**src/rtl/fifo_pkg.sv**
```systemverilog
// fifo_pkg: definitions shared by the 8x32 FIFO and its word unpacker.
//   WORD_W          FIFO word width
//   BYTE_W          width of one byte lane on the byte stream
//   BYTES_PER_WORD  byte lanes per FIFO word
//   IDX_W           width of a byte-lane index
//   state_t         unpacker FSM encoding
//   byte_lane()     maps a transmit-order index to a physical byte lane
package fifo_pkg;

  localparam int WORD_W         = 32;
  localparam int BYTE_W         = 8;
  localparam int BYTES_PER_WORD = 4;
  localparam int IDX_W          = $clog2(BYTES_PER_WORD);

  typedef enum logic [1:0] {
    ST_IDLE = 2'd0,
    ST_REQ  = 2'd1,
    ST_LOAD = 2'd2,
    ST_SEND = 2'd3
  } state_t;

  // Transmit-order index 0 is the first byte on the wire. With msb_first the
  // first byte is the top lane, so the lane counts down from the top.
  function automatic logic [IDX_W-1:0] byte_lane(input logic [IDX_W-1:0] idx,
                                                 input logic             msb_first);
    logic [IDX_W-1:0] top;
    top = IDX_W'(BYTES_PER_WORD - 1);
    return msb_first ? (top - idx) : idx;
  endfunction

endpackage

```
**src/rtl/fifo_word_unpacker.sv**
```systemverilog
// fifo_word_unpacker: pops 32-bit words from a registered-read FIFO and emits
// each one as four bytes on a valid/ready byte stream.
//
// Parameters
//   MSB_FIRST   1: bits [31:24] go first; 0: bits [7:0] go first
// Ports
//   clk         clock, all state on posedge
//   rst         synchronous reset, active low
//   enable      allows fetching new words (never aborts a word in progress)
//   fifo_empty  FIFO empty flag, only looked at in IDLE
//   fifo_data   FIFO read data, valid the cycle after fifo_rd_en
//   fifo_rd_en  registered one-cycle pop strobe, one per word
//   byte_out    current byte (0x00 when no byte is offered)
//   byte_valid  byte_out holds a valid byte
//   byte_ready  sink accepts on byte_valid & byte_ready at posedge
//   byte_last   marks the 4th byte of a word
//   busy        registered, high in every state except IDLE
//   word_count  number of fully transmitted words, wraps at 16 bits
module fifo_word_unpacker
  import fifo_pkg::*;
#(
  parameter int MSB_FIRST = 1
) (
  input  logic              clk,
  input  logic              rst,
  input  logic              enable,
  input  logic              fifo_empty,
  input  logic [WORD_W-1:0] fifo_data,
  output logic              fifo_rd_en,
  output logic [BYTE_W-1:0] byte_out,
  output logic              byte_valid,
  input  logic              byte_ready,
  output logic              byte_last,
  output logic              busy,
  output logic [15:0]       word_count
);

  state_t            r_state;
  state_t            w_state_nxt;
  logic [WORD_W-1:0] r_shift;
  logic [IDX_W-1:0]  r_idx;
  logic [15:0]       r_word_count;
  logic              r_rd_en;
  logic              r_busy;

  logic              w_send;
  logic              w_hs;
  logic              w_last_idx;
  logic              w_last_hs;
  logic [IDX_W-1:0]  w_lane;

  assign w_send     = (r_state == ST_SEND);
  assign w_hs       = w_send && byte_ready;
  assign w_last_idx = (r_idx == IDX_W'(BYTES_PER_WORD - 1));
  assign w_last_hs  = w_hs && w_last_idx;
  assign w_lane     = byte_lane(r_idx, (MSB_FIRST != 0));

  always_ff @(posedge clk) begin
    if (!rst) begin
      r_state <= ST_IDLE;
    end else begin
      r_state <= w_state_nxt;
    end
  end

  always_comb begin
    w_state_nxt = r_state;
    byte_valid  = 1'b0;
    byte_last   = 1'b0;
    byte_out    = '0;
    case (r_state)
      // fifo_empty/enable matter only here, so a word in progress always
      // completes and a FIFO refilled during SEND is seen on return to IDLE.
      ST_IDLE: if (enable && !fifo_empty) w_state_nxt = ST_REQ;
      ST_REQ:  w_state_nxt = ST_LOAD;
      ST_LOAD: w_state_nxt = ST_SEND;
      ST_SEND: begin
        // Outputs depend only on state, index and shift register, none of
        // which change without a handshake, so a stall holds them stable.
        byte_valid = 1'b1;
        byte_last  = w_last_idx;
        byte_out   = r_shift[w_lane*BYTE_W +: BYTE_W];
        if (w_last_hs) w_state_nxt = ST_IDLE;
      end
      default: w_state_nxt = ST_IDLE;
    endcase
  end

  always_ff @(posedge clk) begin
    if (!rst) begin
      r_shift      <= '0;
      r_idx        <= '0;
      r_word_count <= '0;
      r_rd_en      <= 1'b0;
      r_busy       <= 1'b0;
    end else begin
      // Registered from the next state so the strobe and busy line up with
      // the state they describe rather than trailing it by a cycle.
      r_rd_en <= (w_state_nxt == ST_REQ);
      r_busy  <= (w_state_nxt != ST_IDLE);
      if (r_state == ST_LOAD) begin
        r_shift <= fifo_data;
        r_idx   <= '0;
      end else if (w_hs) begin
        r_idx <= r_idx + 1'b1;
      end
      if (w_last_hs) begin
        r_word_count <= r_word_count + 16'd1;
      end
    end
  end

  assign fifo_rd_en = r_rd_en;
  assign busy       = r_busy;
  assign word_count = r_word_count;

endmodule

```
**config.mk**
```make
export PLATFORM = asap7
export DESIGN_NAME = fifo_word_unpacker
export DESIGN_NICKNAME = d
export VERILOG_FILES = /design/src/rtl/fifo_pkg.sv /design/src/rtl/fifo_word_unpacker.sv
export SDC_FILE = /design/constraint.sdc
export NUM_CORES = 1
export LEC_CHECK = 0
export BUFFER_PORTS_ARGS = -buffer_cell BUFx2_ASAP7_75t_R
export CORE_MARGIN = 0.5
export CORE_UTILIZATION = 45
export CORNER = TC
export DETAILED_ROUTE_END_ITERATION = 8
export PLACE_DENSITY = 0.66
export SKIP_CTS_REPAIR_TIMING = 1
export SLEW_MARGIN = 10
export SYNTH_ARGS = -nofsm -noshare
export SYNTH_HDL_FRONTEND = slang
export SYNTH_SLANG_ARGS = --single-unit
```
**constraint.sdc**
```tcl
# times in ps, capacitances in fF
create_clock -name clk -period 400 [get_ports clk]
set_input_delay 20 -clock clk [delete_from_list [all_inputs] [get_ports clk]]
set_output_delay 20 -clock clk [all_outputs]
set_load 1 [all_outputs]
```
==> out/results.tsv, run 1 <==
stage	metric	value	unit
timing	slew margin rel.	0.492	
routing	initial drt markers	89	
finish	multi-input logic area	18.2	sq um
global_route	gr ovfl total	0	
setup_path	flop-to-flop setup slack	98	ps
setup_path	R2R cell count	5	
worst_hold_path	Worst Hold Class	in2reg	
routing	DRC violations left	0	
timing	period utilization	0.756	
synthesis	Async S/R FF share, synth	0	
die	Ports	65	
flow_run	MaxCap Viol Count	0	
global_route	M4 Use GR	0.0248	
synthesis	Cell Area, Synth	37.4	sq um
global_route	first-pass GRT wire length	1.10	mm
clock_network	depth of the CTS H-tree	2	
die	Initial Util	0.463	
power_and_ir_drop	Peak supply drop	1790	uV
clock_network	clk sinks	54	
synthesis	Yosys top cell area share	0.421	
die	Cell Rows	33	
global_route	overall routing resource usage	0.0856	
synthesis	Yosys top cell by area	DFFHQNx1	
die	core area	80.8	sq um
die	Die Y-Extent	10.1	um
routing	WL/cell	1.57	um
setup_path	kind of end point of the critical path	output port	
synthesis	Gate Count Post-Synth	293	
timing	Final setup viols	0	
routing	vias	2889	
finish	n_diodes	0	
setup_path	CP required	380	ps
setup_path	CP Class	reg2out	
clock_network	clock-pin slew on the worst setup and hold paths	47	ps
synthesis	yosys warns	1	
routing	wire length on M3	344	um
global_route	M2 usage	0.215	
synthesis	register area share after synthesis	0.421	
global_route	number of global-route vias before repair	2460	
clock_network	TritonCTS clock tree	done	
setup_path	Arr. time, crit path	282	ps
power_and_ir_drop	Leak	44.5	nW
clock_network	CTS Buffer Depth	2	
routing	wl on M2	298	um
synthesis	Commonest cells post-synth	DFFHQNx1 (54), OA211x2 (48), INVx1 (41)	
routing	antenna-violating nets left	0	
finish	P&R area growth vs syn	25.7	%
outcome	outcome	completed	
finish	Final nets	432	
timing	post-route clock skew	7.11	ps
clock_network	CTS Buf Count	5	
clock_network	Root Buffer	BUFx2	
synthesis	top-count cell post-synth	DFFHQNx1	
synthesis	syn_area_per_cell	0.128	sq um
clock_network	Worst-Skew Late Latency	59	ps
synthesis	Area contributors post-synth	DFFHQNx1 (42%), OA211x2 (15%), NAND2x1 (8.4%), AO21x1 (4.9%), INVx1 (4.8%)	
die	die span in x	10.1	um
worst_hold_path	WHS Path Cells	3	
routing	first-pass iteration count of the detailed router	2	
place	GPL Wtd Cong	0.520	
timing	RSZ-0062 raised after global routing	no	
finish	Post-Layout Cell Count	461	
power_and_ir_drop	power per cell area	7440	nW/um^2
die	die area	102	sq um
timing	min Tclk post-route	302	ps
global_route	largest net degree at the start of global routing	54	
finish	Filler cells	469	
timing	Max Freq	3310	MHz
timing	worst slew pin tran	162	ps
synthesis	top_reg_cell synth	DFFHQNx1	
routing	final WL	723	um
synthesis	Unique masters post-synth	24	
place	Post-Place Cells	408	
timing	Setup TNS	0	ps
finish	Reg area	15.7	sq um
routing	Avg Vias per Cell	6.27	
place	# port buffers	64	
finish	layout cell share with drive strength beyond 1	0.516	
timing	fin. max-slew vios	0	
global_route	Global Route M3 Usage	0.154	
setup_path	CP max FO	34	
synthesis	syn_nets	330	
setup_path	crit start category	flop	
place	hpwl dp	486	um
routing	WL M4	53	um
global_route	grt peak-use layer	M2	
synthesis	Yosys reg bits	54	
timing	Final Hold Vio Count	0	
[area by class of cell]
class	instances	area share
inverter	41	0.0381
tap	66	0.0409
clock buffer	7	0.0164
sequential	54	0.335
multi-input combinational	177	0.388
timing repair buffer	116	0.182
[path summary, 6_finish.rpt]
check / startpoint / endpoint
worst max-delay path: r_idx[0] / byte_out[0]
worst min-delay path: fifo_data[27] / r_shift[27]
worst max register to register: r_idx[1] / word_count[13]
worst min register to register: word_count[1] / word_count[1]
[sequential cells by signal, indices dropped and copies added (netlist names)]
register and flops:
fifo_rd_en 1, r_shift 32, r_state 2, r_idx 2
word_count 16, busy 1
[through the flow]
stage	hold WS, ps	total power, mW	utilization	setup slack, ps	area (sq um)
after floorplan	39.4	0.255	-	103	37.4
after global placement	55.8	0.266	0.531	111	42.9
after detailed placement	55.9	0.266	0.531	107	42.9
after CTS	-16.3	0.343	0.540	98.6	43.7
after global routing	-0.232	0.359	0.582	84.4	47.0
final	2.55	0.350	0.582	97.7	47.0
[cell usage in the layout (no fill, tap or decap), types with 2 or more instances in the layout]
cell type	synthesis	layout
BUFx2	19	115
DFFHQNx1	54	54
OA211x2	48	48
INVx1	41	41
NAND2x1	36	36
AO21x1	21	21
AND2x2	12	12
OA21x2	11	11
OR3x1	10	10
OR4x1	8	8
XNOR2x2	7	7
AND3x1	6	6
BUFx3	1	6
OAI21x1	4	4
OR5x1	3	3
OR2x2	2	2
XNOR2x1	2	2
AND4x1	2	2
BUFx10	0	2
[layer usage]
metal | up-vias | share of wire
M1 | 1200 | -
M4 | 42 | 0.073
M3 | 149 | 0.48
M7 | - | 0
M6 | 0 | 0
M5 | 0 | 0.037
M2 | 1498 | 0.41
[critical path, stage by stage (launching register included)]
cell and delay [ps]:
DFFHQNx1 63, BUFx3 53, NAND2x1 16, OA211x2 37, OA21x2 24, BUFx2 19
[where the power goes]
group	total (mW)	switching, mW	internal [mW]
clock	0.0827	0.0489	0.0338
sequential	0.189	0.00798	0.181
combinational	0.0783	0.0347	0.0436
total	0.350	0.0915	0.258
[cells by family (layout without fill, tap and decap cells)]
kind of cell    after synthesis  count (layout)  synth area share
compound gates               86              86             0.248
flops                        54              54             0.421
simple gates                 82              82             0.200
buf+inv                      62             164            0.0912
xor+xnor                      9               9            0.0394
No activity file was read; power rests on OpenSTA's default activity.
==> inputs of run 2 (changes only) <==
--- a/config.mk
+++ b/config.mk
@@ -10,7 +10,7 @@
 export CORE_UTILIZATION = 45
 export CORNER = TC
 export DETAILED_ROUTE_END_ITERATION = 8
-export PLACE_DENSITY = 0.66
+export PLACE_DENSITY = 0.69
 export SKIP_CTS_REPAIR_TIMING = 1
 export SLEW_MARGIN = 10
 export SYNTH_ARGS = -nofsm -noshare
==> constraint.sdc (replaced) <==
# times in ps, capacitances in fF
create_clock -name clk -period 250 [get_ports clk]
set_input_delay 12.5 -clock clk [delete_from_list [all_inputs] [get_ports clk]]
set_output_delay 12.5 -clock clk [all_outputs]
set_load 1 [all_outputs]
==> run 2 against run 1 <==
  * Sequential share of layout area shrank 2.4 points
  * Critical endpoint is now word_count[4]
  * Critical path depth up 1
  * Worst setup slack got worse by 130 ps
  * Flip-flop and latch count stayed put
  * Clock power increased by 38%
  * Clock-buffer cell count down 1
  * Critical path type is now reg2reg
  * The run now ends with setup timing unresolved
  * Clock skew about the same
  * Global-route usage rose by 0.62 points
  * Total power rose by 59%
  * Highest routed layer unchanged
==> out/results.tsv, run 2 (synthesis gave the netlist of run 1 again) <==
stage	metric	value	unit	change
global_route	first-pass GRT wire length	1.19	mm	+8.2%
timing	RSZ-0062 raised after global routing	yes		
worst_hold_path	Worst Hold Class	in2reg		
timing	Final setup viols	22		+22
routing	vias	3143		+8.8%
global_route	number of global-route vias before repair	2674		+8.7%
power_and_ir_drop	Leak	50.2	nW	+13%
timing	worst slew pin tran	88.6	ps	-73.8 ps
timing	final worst slack	-28.9	ps	-127 ps
power_and_ir_drop	power per cell area	11000	nW/um^2	+47%
setup_path	flop-to-flop setup slack	-29	ps	-127 ps
clock_network	CTS Buffer Depth	2		unchanged
die	die span in x	10.1	um	unchanged
flow_run	MaxCap Viol Count	0		unchanged
outcome	outcome	finished with violations		
clock_network	TritonCTS clock tree	done		
die	Ports	65		unchanged
finish	n_diodes	0		unchanged
die	Initial Util	0.463		unchanged
global_route	largest net degree at the start of global routing	49		-9.3%
routing	initial drt markers	49		-45%
routing	first-pass iteration count of the detailed router	3		+1
setup_path	CP startpoint	r_idx[0]		
finish	Final nets	472		+9.3%
routing	WL M4	51	um	-3.8%
setup_path	R2R cell count	6		+1
finish	commonest non-fill, non-tap cells in the layout	BUFx2 (135), DFFHQNx1 (54), OA211x2 (48)		
finish	Final Util	0.626		+0.0444
clock_network	Worst-Skew Late Latency	61	ps	+2 ps
routing	wire length on M3	387	um	+13%
finish	commonest non-fill, non-tap cell in the layout	BUFx2		
finish	layout cell share with drive strength beyond 1	0.571		+0.0546
die	core area	80.8	sq um	unchanged
finish	max reg flops	32		unchanged
setup_path	CP Class	reg2reg		
routing	DRC violations left	0		unchanged
finish	P&R area growth vs syn	35.3	%	
setup_path	CP required	303	ps	-77 ps
place	hpwl dp	523	um	+7.8%
setup_path	Arr. time, crit path	332	ps	+50 ps
finish	Top reg by flops	r_shift		
routing	Avg Vias per Cell	6.26		about the same
clock_network	clk sinks	54		unchanged
global_route	gr ovfl total	0		unchanged
die	die area	102	sq um	unchanged
setup_path	CP endpoint	word_count[4]		
routing	final WL	791	um	+9.4%
global_route	overall routing resource usage	0.0918		+0.00624
clock_network	depth of the CTS H-tree	2		unchanged
timing	hold slack	4.20	ps	+1.65 ps
place	GPL Wtd Cong	0.525		+1.0%
setup_path	kind of end point of the critical path	flop		
routing	top layer in use	M5		
outcome	failing checks	setup timing		
routing	wl on M2	324	um	+8.7%
timing	min Tclk post-route	279	ps	
routing	WL/cell	1.58	um	+0.47%
die	Cell Rows	33		unchanged
timing	post-route clock skew	7.08	ps	-0.0330 ps
finish	Post-Layout Cell Count	502		+8.9%
setup_path	R2R Path End	word_count[4]		
routing	antenna-violating nets left	0		unchanged
timing	slew margin rel.	0.723		+0.230
die	Die Y-Extent	10.1	um	unchanged
clock_network	CTS Buf Count	5		unchanged
timing	period utilization	1.12		
timing	fin. max-slew vios	0		unchanged
place	# port buffers	64		unchanged
timing	Final Hold Vio Count	0		unchanged
setup_path	worst r2r src	r_idx[0]		
setup_path	CP max FO	5		-85%
place	Post-Place Cells	424		+3.9%
power_and_ir_drop	Peak supply drop	3230	uV	+81%
clock_network	clock-pin slew on the worst setup and hold paths	50	ps	+3 ps
timing	Max Freq	3590	MHz	
clock_network	Root Buffer	BUFx2		
timing	Setup TNS	-423	ps	-423 ps
setup_path	crit start category	flop		
[run 2: worst min-delay path by stage]
stage,from,end,slack [ps],cells after the start
final,fifo_empty,r_state[0],4,5
after global routing,fifo_empty,fifo_rd_en,4,5
after CTS,fifo_data[22],r_shift[22],-25,2
after detailed placement,fifo_data[22],r_shift[22],48,2
after global placement,fifo_data[21],r_shift[21],48,2
after floorplan,fifo_data[0],r_shift[0],32,1
[run 2: power breakdown]
group | switching [mW] | total (mW) | internal, mW
Clock | 0.0829 | 0.114 | 0.0313
Sequential | 0.0124 | 0.302 | 0.289
Combinational | 0.0597 | 0.139 | 0.0789
[run 2: cell type report]
class,count,area [sq um]
Tap cell,66,1.92
Sequential cell,54,15.7
Clock inverter,2,0.146
Inverter,41,1.84
Clock buffer,6,0.481
Timing Repair Buffer,155,12.0
Multi-Input combinational cell,178,18.5
Fill cell,439,30.2
[run 2: metal layers]
metal,GRT usage,up-vias
M7,0,-
M6,0,0
M5,0.0283,0
M4,0.0268,43
M3,0.169,134
M2,0.226,1680
M1,-,1286
[run 2: worst max-delay path, stage by stage, from the launching register on]
cell and delay [ps]:
DFFHQNx1 67, OR3x1 38, OR5x2 66, BUFx3 27, OR3x1 35, NAND2x1 13, AND3x1 25
[run 2: per-stage QoR]
step	worst slack (ps)	total power, mW	cell area [sq um]
after floorplan	-47.0	0.407	37.4
after global placement	-34.3	0.430	44.4
after detailed placement	-36.6	0.430	44.4
after CTS	-45.6	0.534	45.0
after global routing	-34.9	0.569	50.6
final	-28.9	0.554	50.6
